**src/rtl/pipeline_ctrl_if.sv**
```systemverilog
// rtl/pipeline_ctrl_if.sv - hazard inputs and pipeline-register control bundle for pipeline_ctrl
interface pipeline_ctrl_if;
  logic [4:0]  ID_rs1;
  logic [4:0]  ID_rs2;
  logic [2:0]  ID_ValidReg;
  logic [4:0]  EX_rd;
  logic [2:0]  EX_ValidReg;
  logic        EX_MemRead;
  logic        EX_redirect;
  logic        IF_ready;
  logic        MEM_req;
  logic        MEM_ready;
  logic        pc_en;
  logic        IF_ID_en;
  logic        ID_EX_en;
  logic        EX_MEM_en;
  logic        MEM_WB_en;
  logic        IF_ID_flush;
  logic        ID_EX_flush;
  logic        MEM_WB_bubble;
  logic [1:0]  state;
  logic        mem_fault;
  logic [31:0] stall_cnt;
  logic [31:0] flush_cnt;
  logic [31:0] lu_cnt;

  modport master (
    output ID_rs1, ID_rs2, ID_ValidReg, EX_rd, EX_ValidReg, EX_MemRead,
           EX_redirect, IF_ready, MEM_req, MEM_ready,
    input  pc_en, IF_ID_en, ID_EX_en, EX_MEM_en, MEM_WB_en,
           IF_ID_flush, ID_EX_flush, MEM_WB_bubble,
           state, mem_fault, stall_cnt, flush_cnt, lu_cnt
  );

  modport slave (
    input  ID_rs1, ID_rs2, ID_ValidReg, EX_rd, EX_ValidReg, EX_MemRead,
           EX_redirect, IF_ready, MEM_req, MEM_ready,
    output pc_en, IF_ID_en, ID_EX_en, EX_MEM_en, MEM_WB_en,
           IF_ID_flush, ID_EX_flush, MEM_WB_bubble,
           state, mem_fault, stall_cnt, flush_cnt, lu_cnt
  );
endinterface

```
**src/rtl/pipeline_ctrl.sv**
```systemverilog
// rtl/pipeline_ctrl.sv - RV100 stall/flush sequencer with data-memory timeout FSM
// Optional performance counters: define PIPECTRL_PERF_EN.
module pipeline_ctrl #(
  parameter int MEM_TIMEOUT = 255
) (
  input  logic          clk,
  input  logic          rst_n,
  pipeline_ctrl_if.slave bus
);

  localparam int WCW = (MEM_TIMEOUT < 2) ? 1 : $clog2(MEM_TIMEOUT + 1);

  typedef enum logic [1:0] {
    RUN      = 2'd0,
    MEM_WAIT = 2'd1,
    FAULT    = 2'd2
  } state_e;

  state_e         state_q, state_d;
  logic [WCW-1:0] wait_cnt_q, wait_cnt_d;
  logic           mem_fault_q, mem_fault_d;

  logic mem_stall, load_use, timeout;
  logic pc_en, if_id_en, id_ex_en, ex_mem_en, mem_wb_en;
  logic if_id_flush, id_ex_flush, mem_wb_bubble;

  assign mem_stall = bus.MEM_req & ~bus.MEM_ready;
  assign load_use  = bus.EX_MemRead & bus.EX_ValidReg[0] & (bus.EX_rd != 5'd0) &
                     ((bus.ID_ValidReg[1] & (bus.ID_rs1 == bus.EX_rd)) |
                      (bus.ID_ValidReg[2] & (bus.ID_rs2 == bus.EX_rd)));

  // Fault fires on the cycle that would be the N-th consecutive stall.
  always_comb begin
    timeout = 1'b0;
    if ((MEM_TIMEOUT != 0) && mem_stall && (wait_cnt_q == WCW'(MEM_TIMEOUT - 1)))
      timeout = 1'b1;
  end

  always_ff @(posedge clk) begin
    if (!rst_n) begin
      state_q     <= RUN;
      wait_cnt_q  <= '0;
      mem_fault_q <= 1'b0;
    end else begin
      state_q     <= state_d;
      wait_cnt_q  <= wait_cnt_d;
      mem_fault_q <= mem_fault_d;
    end
  end

  always_comb begin
    state_d    = state_q;
    wait_cnt_d = '0;
    if (state_q != FAULT) begin
      if (timeout)        state_d = FAULT;
      else if (mem_stall) state_d = MEM_WAIT;
      else                state_d = RUN;
      if (mem_stall) wait_cnt_d = wait_cnt_q + WCW'(1);
    end
    mem_fault_d = mem_fault_q | (state_d == FAULT);
  end

  always_comb begin
    pc_en         = 1'b1;
    if_id_en      = 1'b1;
    id_ex_en      = 1'b1;
    ex_mem_en     = 1'b1;
    mem_wb_en     = 1'b1;
    if_id_flush   = 1'b0;
    id_ex_flush   = 1'b0;
    mem_wb_bubble = 1'b0;
    if (state_q == FAULT) begin
      pc_en     = 1'b0;
      if_id_en  = 1'b0;
      id_ex_en  = 1'b0;
      ex_mem_en = 1'b0;
      mem_wb_en = 1'b0;
    end else if (mem_stall) begin
      // EX is frozen, so a pending redirect simply re-presents after release.
      pc_en         = 1'b0;
      if_id_en      = 1'b0;
      id_ex_en      = 1'b0;
      ex_mem_en     = 1'b0;
      mem_wb_bubble = 1'b1;
    end else if (bus.EX_redirect) begin
      if_id_flush = 1'b1;
      id_ex_flush = 1'b1;
    end else if (load_use) begin
      pc_en       = 1'b0;
      if_id_en    = 1'b0;
      id_ex_flush = 1'b1;
    end else if (!bus.IF_ready) begin
      pc_en       = 1'b0;
      if_id_flush = 1'b1;
    end
  end

  assign bus.pc_en         = pc_en;
  assign bus.IF_ID_en      = if_id_en;
  assign bus.ID_EX_en      = id_ex_en;
  assign bus.EX_MEM_en     = ex_mem_en;
  assign bus.MEM_WB_en     = mem_wb_en;
  assign bus.IF_ID_flush   = if_id_flush;
  assign bus.ID_EX_flush   = id_ex_flush;
  assign bus.MEM_WB_bubble = mem_wb_bubble;
  assign bus.state         = state_q;
  assign bus.mem_fault     = mem_fault_q;

`ifdef PIPECTRL_PERF_EN
  logic [31:0] stall_cnt_q, stall_cnt_d;
  logic [31:0] flush_cnt_q, flush_cnt_d;
  logic [31:0] lu_cnt_q, lu_cnt_d;
  logic        active, redirect_fire, lu_fire;

  assign active        = (state_q != FAULT);
  assign redirect_fire = active & ~mem_stall & bus.EX_redirect;
  assign lu_fire       = active & ~mem_stall & ~bus.EX_redirect & load_use;

  always_comb begin
    stall_cnt_d = stall_cnt_q + {31'd0, active & ~pc_en};
    flush_cnt_d = flush_cnt_q + {31'd0, redirect_fire};
    lu_cnt_d    = lu_cnt_q + {31'd0, lu_fire};
  end

  always_ff @(posedge clk) begin
    if (!rst_n) begin
      stall_cnt_q <= '0;
      flush_cnt_q <= '0;
      lu_cnt_q    <= '0;
    end else begin
      stall_cnt_q <= stall_cnt_d;
      flush_cnt_q <= flush_cnt_d;
      lu_cnt_q    <= lu_cnt_d;
    end
  end

  assign bus.stall_cnt = stall_cnt_q;
  assign bus.flush_cnt = flush_cnt_q;
  assign bus.lu_cnt    = lu_cnt_q;
`else
  assign bus.stall_cnt = 32'd0;
  assign bus.flush_cnt = 32'd0;
  assign bus.lu_cnt    = 32'd0;
`endif

endmodule

```
**src/flat_wrapper.sv**
```systemverilog
// flat-port wrapper written by rule: the top's interface ports become plain ports
module pipeline_ctrl_flat 
#(
  parameter int MEM_TIMEOUT = 255
)
  (clk, rst_n, bus_ID_rs1, bus_ID_rs2, bus_ID_ValidReg, bus_EX_rd, bus_EX_ValidReg, bus_EX_MemRead, bus_EX_redirect, bus_IF_ready, bus_MEM_req, bus_MEM_ready, bus_pc_en, bus_IF_ID_en, bus_ID_EX_en, bus_EX_MEM_en, bus_MEM_WB_en, bus_IF_ID_flush, bus_ID_EX_flush, bus_MEM_WB_bubble, bus_state, bus_mem_fault, bus_stall_cnt, bus_flush_cnt, bus_lu_cnt);
  pipeline_ctrl_if bus_i ();
  input  logic clk;
  input  logic rst_n;
  input wire logic [$bits(bus_i.ID_rs1)-1:0] bus_ID_rs1;
  input wire logic [$bits(bus_i.ID_rs2)-1:0] bus_ID_rs2;
  input wire logic [$bits(bus_i.ID_ValidReg)-1:0] bus_ID_ValidReg;
  input wire logic [$bits(bus_i.EX_rd)-1:0] bus_EX_rd;
  input wire logic [$bits(bus_i.EX_ValidReg)-1:0] bus_EX_ValidReg;
  input wire logic [$bits(bus_i.EX_MemRead)-1:0] bus_EX_MemRead;
  input wire logic [$bits(bus_i.EX_redirect)-1:0] bus_EX_redirect;
  input wire logic [$bits(bus_i.IF_ready)-1:0] bus_IF_ready;
  input wire logic [$bits(bus_i.MEM_req)-1:0] bus_MEM_req;
  input wire logic [$bits(bus_i.MEM_ready)-1:0] bus_MEM_ready;
  output wire logic [$bits(bus_i.pc_en)-1:0] bus_pc_en;
  output wire logic [$bits(bus_i.IF_ID_en)-1:0] bus_IF_ID_en;
  output wire logic [$bits(bus_i.ID_EX_en)-1:0] bus_ID_EX_en;
  output wire logic [$bits(bus_i.EX_MEM_en)-1:0] bus_EX_MEM_en;
  output wire logic [$bits(bus_i.MEM_WB_en)-1:0] bus_MEM_WB_en;
  output wire logic [$bits(bus_i.IF_ID_flush)-1:0] bus_IF_ID_flush;
  output wire logic [$bits(bus_i.ID_EX_flush)-1:0] bus_ID_EX_flush;
  output wire logic [$bits(bus_i.MEM_WB_bubble)-1:0] bus_MEM_WB_bubble;
  output wire logic [$bits(bus_i.state)-1:0] bus_state;
  output wire logic [$bits(bus_i.mem_fault)-1:0] bus_mem_fault;
  output wire logic [$bits(bus_i.stall_cnt)-1:0] bus_stall_cnt;
  output wire logic [$bits(bus_i.flush_cnt)-1:0] bus_flush_cnt;
  output wire logic [$bits(bus_i.lu_cnt)-1:0] bus_lu_cnt;
  assign bus_i.ID_rs1 = bus_ID_rs1;
  assign bus_i.ID_rs2 = bus_ID_rs2;
  assign bus_i.ID_ValidReg = bus_ID_ValidReg;
  assign bus_i.EX_rd = bus_EX_rd;
  assign bus_i.EX_ValidReg = bus_EX_ValidReg;
  assign bus_i.EX_MemRead = bus_EX_MemRead;
  assign bus_i.EX_redirect = bus_EX_redirect;
  assign bus_i.IF_ready = bus_IF_ready;
  assign bus_i.MEM_req = bus_MEM_req;
  assign bus_i.MEM_ready = bus_MEM_ready;
  assign bus_pc_en = bus_i.pc_en;
  assign bus_IF_ID_en = bus_i.IF_ID_en;
  assign bus_ID_EX_en = bus_i.ID_EX_en;
  assign bus_EX_MEM_en = bus_i.EX_MEM_en;
  assign bus_MEM_WB_en = bus_i.MEM_WB_en;
  assign bus_IF_ID_flush = bus_i.IF_ID_flush;
  assign bus_ID_EX_flush = bus_i.ID_EX_flush;
  assign bus_MEM_WB_bubble = bus_i.MEM_WB_bubble;
  assign bus_state = bus_i.state;
  assign bus_mem_fault = bus_i.mem_fault;
  assign bus_stall_cnt = bus_i.stall_cnt;
  assign bus_flush_cnt = bus_i.flush_cnt;
  assign bus_lu_cnt = bus_i.lu_cnt;
  pipeline_ctrl #(.MEM_TIMEOUT(MEM_TIMEOUT)) u_core (.clk(clk), .rst_n(rst_n), .bus(bus_i));
endmodule
```
**config.mk**
```make
export PLATFORM = asap7
export DESIGN_NAME = pipeline_ctrl_flat
export DESIGN_NICKNAME = d
export VERILOG_FILES = /design/src/rtl/pipeline_ctrl_if.sv /design/src/rtl/pipeline_ctrl.sv /design/src/flat_wrapper.sv
export SDC_FILE = /design/constraint.sdc
export NUM_CORES = 1
export LEC_CHECK = 0
export BUFFER_PORTS_ARGS = -buffer_cell BUFx4_ASAP7_75t_R
export CAP_MARGIN = 20
export CORE_ASPECT_RATIO = 2
export CORE_MARGIN = 0.75
export CORE_UTILIZATION = 38
export CORNER = WC
export DETAILED_ROUTE_END_ITERATION = 12
export PLACE_DENSITY = 0.82
export REMOVE_ABC_BUFFERS = 1
export SKIP_CTS_REPAIR_TIMING = 1
export SYNTH_ARGS = -nofsm -noshare
export SYNTH_HDL_FRONTEND = slang
export SYNTH_SLANG_ARGS = --single-unit
```
**constraint.sdc**
```tcl
# times in ps, capacitances in fF
create_clock -name clk -period 620 [get_ports clk]
set_input_delay 155 -clock clk [delete_from_list [all_inputs] [get_ports clk]]
set_output_delay 155 -clock clk [all_outputs]
set_load 1 [all_outputs]
```
==> impl_metrics.yaml, run 1 <==
run_status:
  outcome: "completed"
setup_path:
  crit_family: "simple AND/OR/NAND/NOR gates"
  crit_type: "in -> out"
  path_cells: "BUFx4, XNOR2x2, AND4x1, AND3x1, OAI21x1, OA211x2, BUFx4"
  cp_max_fo: 4
  worstPathArrival_ps: 445
  cp_common_cell: "BUFx4"
  max_stage_delay_ps: 53
  worstSetupEndpointType: "output port"
  cp-start-kind: "input pin"
  cp_num_cells: 7
  cp_num_buf_inv: 2
  worstPathRequired_ps: 465
  worst_r2r_path_depth: 5
  r2r-end: "u_core.wait_cnt_q[7]$_SDFF_PN0_"
  reg2reg_from: "u_core.wait_cnt_q[0]$_SDFF_PN0_"
  slowest_stage: "OA211x2"
  reg2reg_slack_ps: 226
logic_synthesis:
  ys_types: 25
  synthCells: 173
  yosys.area.top_type: "BUFx2"
  synth_top_area_share_pct: 42.5
  ys_seq_area_share_pct: 18.9
  synth.ff_latch_count: 11
  avgSynthCellArea_um2: 0.0981
  synthesis.area_um2: 17.0
  synth_area_leaders: "BUFx2 43%, DFFHQNx1 19%, XNOR2x2 9.5%"
  yosys_warnings: 1
power:
  seq_power_share_pct: 41.7
  cellPowerDensity_nw_per_um2: 2060
  p_comb_share_pct: 32.7
  p_sw_uw: 11.8
  ir_worst_vdd_mv: 1.29
  p_int_uw: 28.4
  swShare_pct: 29.2
  report.power.total_uw: 40.4
  p_leak_nw: 187
  clockPowerShare_pct: 25.6
timing:
  post-route-period-util_pct: 96.8
  fmax_ghz: 1.67
  final-max-slew-violation-count: 0
  setup_tns_ps: 0
  tightest_slew_ps: 82.8
  finalSetupViolations: 0
  max_slew_margin_pct: 74.1
  hold_slack_ps: 103
  postLayoutSetupSlackWorst_ps: 19.8
  min_period_ps: 600
  finalHoldViolCount: 0
  rsz0062_at_grt: "false"
  fin_skew_ps: 3.83
cts:
  htreeDepth: 1
  numCtsBuffers: 3
  cts_root_buf: "BUFx2"
  cts.path.max_buffers: 2
  path_clk_slew_ps: 31
  clock_sinks: 11
  clock_latency_ps: 58
  cts_tree: "done"
floorplan:
  initial_utilization_pct: 39.4
  die_area_um2: 68.2
  die_x_um: 6.23
  dieHeight_um: 11.0
  coreArea_um2: 43.1
  row_count: 34
  io_pins: 135
detailed_routing:
  drc_errors: 0
  vias: 1093
  drt-initial-drc-count: 13
  vias_per_cell: 3.97
  drt_wl_total_um: 301
  antenna_left: 0
  drtPass1Iterations: 2
  wl_per_cell_um: 1.09
worst_hold_path:
  hp-class: "reg -> reg"
  whs_endpoint: "u_core.bus.mem_fault$_SDFF_PN0_"
  min_from: "u_core.bus.mem_fault$_SDFF_PN0_"
  holdPathStages: 2
global_routing:
  grt_pass1_vias: 1223
  grt-ovfl-total: 0
  gr-usage-all-layers_pct: 5.39
  grt_max_degree: 8
  grt_pass1_wl_um: 465
cells_and_area:
  final.fill_count: 222
  utilization_pct: 45.6
  stdcell_count: 275
  area_delta_synth_final_pct: 15.9
  nNetsFinal: 236
  seq_area_um2: 3.21
  final_area_um2: 19.7
  drive_gt1_share_pct: 32.9
  num_antenna_cells: 0
  multi_input_area_um2: 6.05
placement:
  placed_cell_area_um2: 19.4
  gp_congestion: 0.560
  pre_cts_slack_ps: 17.6
  hpwlAfterDp_um: 288
  portBuffers: 35
  dp_cells: 271
run:
  cap_viol_max_count: 0
registers in the layout, summed over array words and instances, names as in the netlist:
name                  flops
u_core.bus.state          2
u_core.wait_cnt_q         8
u_core.bus.mem_fault      1
cell usage in the layout (no fill, tap or decap), types with 2 or more instances in the layout:
master / count
TIELOx1: 96
BUFx4: 35
DFFHQNx1: 11
XNOR2x2: 10
AND3x1: 9
INVx1: 7
OA21x2: 5
NAND2x1: 5
BUFx2: 4
AND3x2: 3
AND4x1: 2
OR5x1: 2
OAI21x1: 2
AOI21x1: 2
AND2x2: 2
OR3x1: 2
XOR2x2: 2
worst max-delay path by stage:
stage                 endpoint          from
6_report       bus_IF_ID_flush  bus_EX_rd[4]
5_1_grt        bus_IF_ID_flush  bus_EX_rd[3]
4_1_cts        bus_IF_ID_flush  bus_EX_rd[4]
3_5_place_dp   bus_IF_ID_flush  bus_EX_rd[4]
3_3_place_gp   bus_IF_ID_flush  bus_EX_rd[0]
2_1_floorplan  bus_IF_ID_flush  bus_EX_rd[0]
routing by layer:
| layer | wire (µm) | vias up | share of wire (%) | track usage (%) |
|---|---|---|---|---|
| M6 | 0 | 0 | 0 | 0 |
| M5 | 36 | 0 | 12 | 4.32 |
| M2 | 74 | 471 | 25 | 7.24 |
| M4 | 71 | 52 | 24 | 6.28 |
| M1 | - | 420 | - | - |
| M7 | 0 | - | 0 | 0 |
| M3 | 119 | 150 | 40 | 9.32 |
cells by family (layout without fill, tap and decap cells):
kind of cell	Yosys count	count (layout)	synth area share, %
buffers and inverters	108	47	45.2
AO/OA/AOI/OAI	10	10	6.44
XOR/XNOR	12	12	11.3
other	1	96	0.258
flip-flops	11	11	18.9
AND/OR/NAND/NOR	31	31	17.9
area by class of cell:
type / instances / area share [%]
timing repair buffer: 35 / 18.2
tap: 68 / 10.1
clock buffer: 4 / 1.48
sequential: 11 / 16.3
tie: 96 / 21.3
multi-input combinational: 53 / 30.8
inverter: 8 / 1.85
power groups by stage:
stage                     clock, mW  sequential [mW]  combinational, mW
after floorplan                   0           0.0175            0.00740
after global placement            0           0.0175             0.0128
after detailed placement          0           0.0175             0.0128
after CTS                    0.0105           0.0169             0.0128
after global routing         0.0111           0.0169             0.0141
final                        0.0104           0.0169             0.0132
synthesized netlist by cell type (all sizes together):
master	instances
XOR2	2
XNOR2	10
BUF	100
INV	8
TIELO	1
AND4	2
OR2	2
OR5	2
OR3	2
OR4	2
OA211	1
OAI21	2
AND3	12
AOI21	2
NAND2	6
AND2	3
OA21	5
DFFHQN	11
tightest hold or removal path: stages (launching register included):
cell      delay (ps)
DFFHQNx1          73
INVx1             17
OA21x2            36
(Power assumes the default switching activity.)
==> inputs of run 2 (changes only) <==
SETUP_SLACK_MARGIN = 40.0   (was default)
==> run 2 against run 1 <==
Global-route usage unchanged; clock power barely moved; utilization increased by 0.78 points; first-iteration DRC count is 31% higher; fmax increased by 5.1%; flip-flop and latch count unchanged; register-to-register slack about the same; sequential share of layout area is 0.27 points lower; via count increased by 0.55%; combinational power barely moved; critical path type unchanged; clock skew decreased by 0.34 ps.
==> impl_metrics.yaml, run 2 (synthesis gave the netlist of run 1 again) <==
run_status:
  outcome: "completed"
cts:
  clock_sinks: 11
  cts.path.max_buffers: 2
  clock_latency_ps: 58
  cts_tree: "done"
  path_clk_slew_ps: 31
  cts_root_buf: "BUFx2"
  htreeDepth: 1
  numCtsBuffers: 3
global_routing:
  grt_pass1_vias: 1223
  grt_max_degree: 8
  grt-ovfl-total: 0
  gr-usage-all-layers_pct: 5.39
  grt_pass1_wl_um: 465
cells_and_area:
  multi_input_area_um2: 6.05
  nNetsFinal: 237
  drive_gt1_share_pct: 33.2
  largest-register: "u_core.wait_cnt_q"
  utilization_pct: 46.4
  final_area_um2: 20.0
  num_antenna_cells: 0
  final_common_cell: "TIELOx1"
  seq_area_um2: 3.21
  area_delta_synth_final_pct: 17.9
  final.fill_count: 216
  largest_reg_flops: 8
  final_cell_mix: "96 x TIELOx1, 20 x BUFx4, 14 x BUFx4f, 11 x DFFHQNx1, 10 x XNOR2x2"
power:
  ir_worst_vdd_mv: 1.08
  p_comb_share_pct: 33.2
  seq_power_share_pct: 41.5
  p_sw_uw: 11.9
  p_leak_nw: 194
  cellPowerDensity_nw_per_um2: 2040
  swShare_pct: 29.2
  p_int_uw: 28.7
  clockPowerShare_pct: 25.4
floorplan:
  die_x_um: 6.23
  coreArea_um2: 43.1
  row_count: 34
  dieHeight_um: 11.0
  io_pins: 135
  die_area_um2: 68.2
  initial_utilization_pct: 39.4
worst_hold_path:
  hp-class: "reg -> reg"
detailed_routing:
  vias_per_cell: 3.98
  drc_errors: 0
  vias: 1099
  antenna_left: 0
  drt-initial-drc-count: 17
  drt_wl_total_um: 304
  drtPass1Iterations: 2
  wl_per_cell_um: 1.10
setup_path:
  path_cells: "BUFx4f, XNOR2x2, AND4x1, AND3x1, OAI21x1, OA211x2, BUFx6f"
  cp_max_fo: 4
  worstPathArrival_ps: 416
  worstPathRequired_ps: 465
  crit_type: "in -> out"
  max_stage_delay_ps: 54
  worstSetupEndpointType: "output port"
  cp-start-kind: "input pin"
  slowest_stage: "OA211x2"
timing:
  fmax_ghz: 1.75
  final-max-slew-violation-count: 0
  post-route-period-util_pct: 92.1
  rsz0062_at_grt: "false"
  max_slew_margin_pct: 73.9
  tightest_slew_ps: 83.5
  finalHoldViolCount: 0
  setup_tns_ps: 0
  min_period_ps: 571
  finalSetupViolations: 0
  fin_skew_ps: 3.50
run:
  cap_viol_max_count: 0
placement:
  hpwlAfterDp_um: 288
  placed_cell_area_um2: 19.4
  portBuffers: 35
  gp_congestion: 0.560
run 2: cell count changes in the layout (fill, tap and decap cells not counted):
cell    before  now
BUFx4       35   20
BUFx6f       0    1
BUFx3        0    1
BUFx4f       0   14
run 2: area by class of cell:
type,count,share of cell area [%]
well taps,68,9.91
clock buffers,4,1.46
repair buffers,36,19.5
flip-flops and latches,11,16.0
inverters,8,1.82
tie cells,96,21.0
multi-input cells,53,30.2
run 2: metrics by stage:
stage / total power, mW / std cells / worst slack, ps / hold WS [ps]
floorplan: 0.0249 / 168 / 110 / 101
global placement: 0.0303 / 271 / 18.7 / 104
detailed placement: 0.0303 / 271 / 17.6 / 104
CTS: 0.0402 / 275 / 17.6 / 105
global route: 0.0423 / 276 / 43.8 / 107
finish: 0.0407 / 276 / 49.2 / 104
run 2: layer usage:
metal | vias up | routed length [µm] | GRT usage [%]
M7 | - | 0 | 0
M6 | 0 | 0 | 0
M5 | 0 | 36 | 4.32
M4 | 52 | 71 | 6.28
M3 | 146 | 120 | 9.32
M2 | 479 | 74 | 7.24
M1 | 422 | - | -
run 2: path summary, 6_finish.rpt:
| check | from | endpoint | slack, ps | cells after the start |
|---|---|---|---|---|
| hold / removal | u_core.bus.mem_fault$_SDFF_PN0_ | u_core.bus.mem_fault$_SDFF_PN0_ | 104 | 2 |
| setup reg to reg | u_core.wait_cnt_q[0]$_SDFF_PN0_ | u_core.wait_cnt_q[7]$_SDFF_PN0_ | 227 | 5 |
| hold reg to reg | u_core.bus.mem_fault$_SDFF_PN0_ | u_core.bus.mem_fault$_SDFF_PN0_ | 104 | 2 |
| setup / recovery | bus_EX_rd[4] | bus_IF_ID_flush | 49 | 7 |
run 2: worst max-delay path, delay by kind of cell:
| kind | cells | cell delay (ps) |
|---|---|---|
| buf+inv | 2 | 53 |
| compound gates | 2 | 79 |
| simple gates | 2 | 86 |
| xor+xnor | 1 | 42 |
run 2: power by group through the flow:
stage | logic, mW | clock network [mW] | registers (mW)
6_report | 0.0135 | 0.0103 | 0.0169
4_1_cts | 0.0128 | 0.0105 | 0.0169
3_5_place_dp | 0.0128 | 0 | 0.0175
5_1_grt | 0.0144 | 0.0111 | 0.0169
3_3_place_gp | 0.0128 | 0 | 0.0175
2_1_floorplan | 0.00740 | 0 | 0.0175
==> inputs of run 3 (changes only) <==
CORE_UTILIZATION = 39   (was 38)
CTS_BUF_LIST = BUFx8_ASAP7_75t_R   (was default)
PLACE_DENSITY = 0.84   (was 0.82)
RECOVER_POWER = 100   (was default)
==> run 3 against run 2 <==
Cell area up 0.66%; fmax down 1.9%; sequential power about the same; clock-buffer cell count down 1; total power up 21%; critical path depth up 1; combinational power about the same; worst hold slack better by 1.0 ps; non-clock buffer count unchanged; flip-flop and latch count unchanged; critical path type unchanged; critical endpoint is now bus_ID_EX_flush; largest power group is now the clock network.
==> impl_metrics.yaml, run 3 (synthesis gave the netlist of run 1 again) <==
cells_and_area:
  final_cell_mix: "96 x TIELOx1, 20 x BUFx4, 13 x BUFx4f, 11 x DFFHQNx1, 10 x XNOR2x2"
  final_common_cell: "TIELOx1"
  stdcell_count: 276
  area_delta_synth_final_pct: 18.6
  final_area_um2: 20.1
  largest-register: "u_core.wait_cnt_q"
  utilization_pct: 47.2
  final.fill_count: 219
  largest_reg_flops: 8
  num_antenna_cells: 0
  drive_gt1_share_pct: 32.2
  nNetsFinal: 237
floorplan:
  die_x_um: 6.16
  io_pins: 135
  coreArea_um2: 42.6
  initial_utilization_pct: 39.8
  die_area_um2: 66.7
  row_count: 34
  dieHeight_um: 10.8
timing:
  finalHoldViolCount: 0
  fmax_ghz: 1.72
  finalSetupViolations: 0
  tightest_slew_ps: 82.2
  max_slew_margin_pct: 74.3
  post-route-period-util_pct: 93.9
  rsz0062_at_grt: "false"
  setup_tns_ps: 0
  fin_skew_ps: 1.62
  final-max-slew-violation-count: 0
  min_period_ps: 582
cts:
  numCtsBuffers: 3
  path_clk_slew_ps: 16
  clock_latency_ps: 60
  clock_sinks: 11
  htreeDepth: 1
  cts_root_buf: "BUFx8"
  cts.path.max_buffers: 2
  cts_tree: "done"
power:
  p_leak_nw: 196
  ir_worst_vdd_mv: 1.39
  cellPowerDensity_nw_per_um2: 2440
detailed_routing:
  drc_errors: 0
  dr_wl_m3_um: 129
  drt_wl_total_um: 310
  drtPass1Iterations: 2
  vias: 1104
  wl_m4_um: 67
  antenna_left: 0
  highest_layer: "M5"
  vias_per_cell: 4.00
  wl_per_cell_um: 1.12
  wirelength_m2_um: 85
  drt-initial-drc-count: 15
global_routing:
  grt_pass1_vias: 1188
  grt-ovfl-total: 0
  grt_max_degree: 8
  gr-usage-all-layers_pct: 5.60
  grt_pass1_wl_um: 464
setup_path:
  cp_max_fo: 4
  worst_r2r_path_depth: 5
  reg2reg_from: "u_core.wait_cnt_q[0]$_SDFF_PN0_"
  cp-start-kind: "input pin"
  r2r-end: "u_core.wait_cnt_q[7]$_SDFF_PN0_"
  worstPathRequired_ps: 465
  crit_type: "in -> out"
  worstSetupEndpointType: "output port"
  worstPathArrival_ps: 427
  reg2reg_slack_ps: 230
worst_hold_path:
  min_from: "u_core.bus.mem_fault$_SDFF_PN0_"
  whs_endpoint: "u_core.bus.mem_fault$_SDFF_PN0_"
  holdPathStages: 2
  hp-class: "reg -> reg"
placement:
  gp_congestion: 0.534
  dp_cells: 271
  placed_cell_area_um2: 19.4
  portBuffers: 35
  hpwlAfterDp_um: 288
run:
  cap_viol_max_count: 0
run_status:
  outcome: "completed"
-- run 3: layout make-up --
class	count	area, µm²	share of cell area [%]
multi-input combinational	53	6.05	30.1
tie	96	4.20	20.9
timing repair buffer	36	3.78	18.8
sequential	11	3.21	15.9
tap	68	1.98	9.85
clock buffer	3	0.525	2.61
inverter	8	0.350	1.74
clock inverter	1	0.0437	0.217
-- run 3: report_power, final --
part	switching (mW)	internal (mW)	leakage, nW
clock network	0.00573	0.0130	10.3
registers	0.000199	0.0168	27.9
logic	0.00645	0.00671	158
total	0.0124	0.0365	196
-- run 3: per-layer routing --
metal / global-route usage, % / vias up
M7: 0 / -
M6: 0 / 0
M5: 3.29 / 0
M4: 5.72 / 41
M3: 10.3 / 145
M2: 8.60 / 496
M1: - / 422
-- run 3: worst max-delay path by stage --
stage	from	to
after floorplan	bus_EX_rd[0]	bus_IF_ID_flush
after global placement	bus_EX_rd[0]	bus_IF_ID_flush
after detailed placement	bus_EX_rd[0]	bus_IF_ID_flush
after CTS	bus_EX_rd[0]	bus_IF_ID_flush
after global routing	bus_EX_rd[4]	bus_ID_EX_flush
final	bus_EX_rd[4]	bus_ID_EX_flush
-- run 3: critical path, stage by stage --
cell and delay, ps:
BUFx2 31, XNOR2x2 44, AND4x1 45, AND3x1 40
OAI21x1 25, BUFx2 37, AOI21x1 19, BUFx4f 29
-- run 3: metrics by stage --
| stage | hold WS, ps | worst slack [ps] | power [mW] |
|---|---|---|---|
| 2_1_floorplan | 101 | 110 | 0.0249 |
| 3_3_place_gp | 104 | 16.4 | 0.0303 |
| 3_5_place_dp | 105 | 14.9 | 0.0304 |
| 4_1_cts | 106 | 14.4 | 0.0489 |
| 5_1_grt | 109 | 30.4 | 0.0507 |
| 6_report | 105 | 38.1 | 0.0491 |
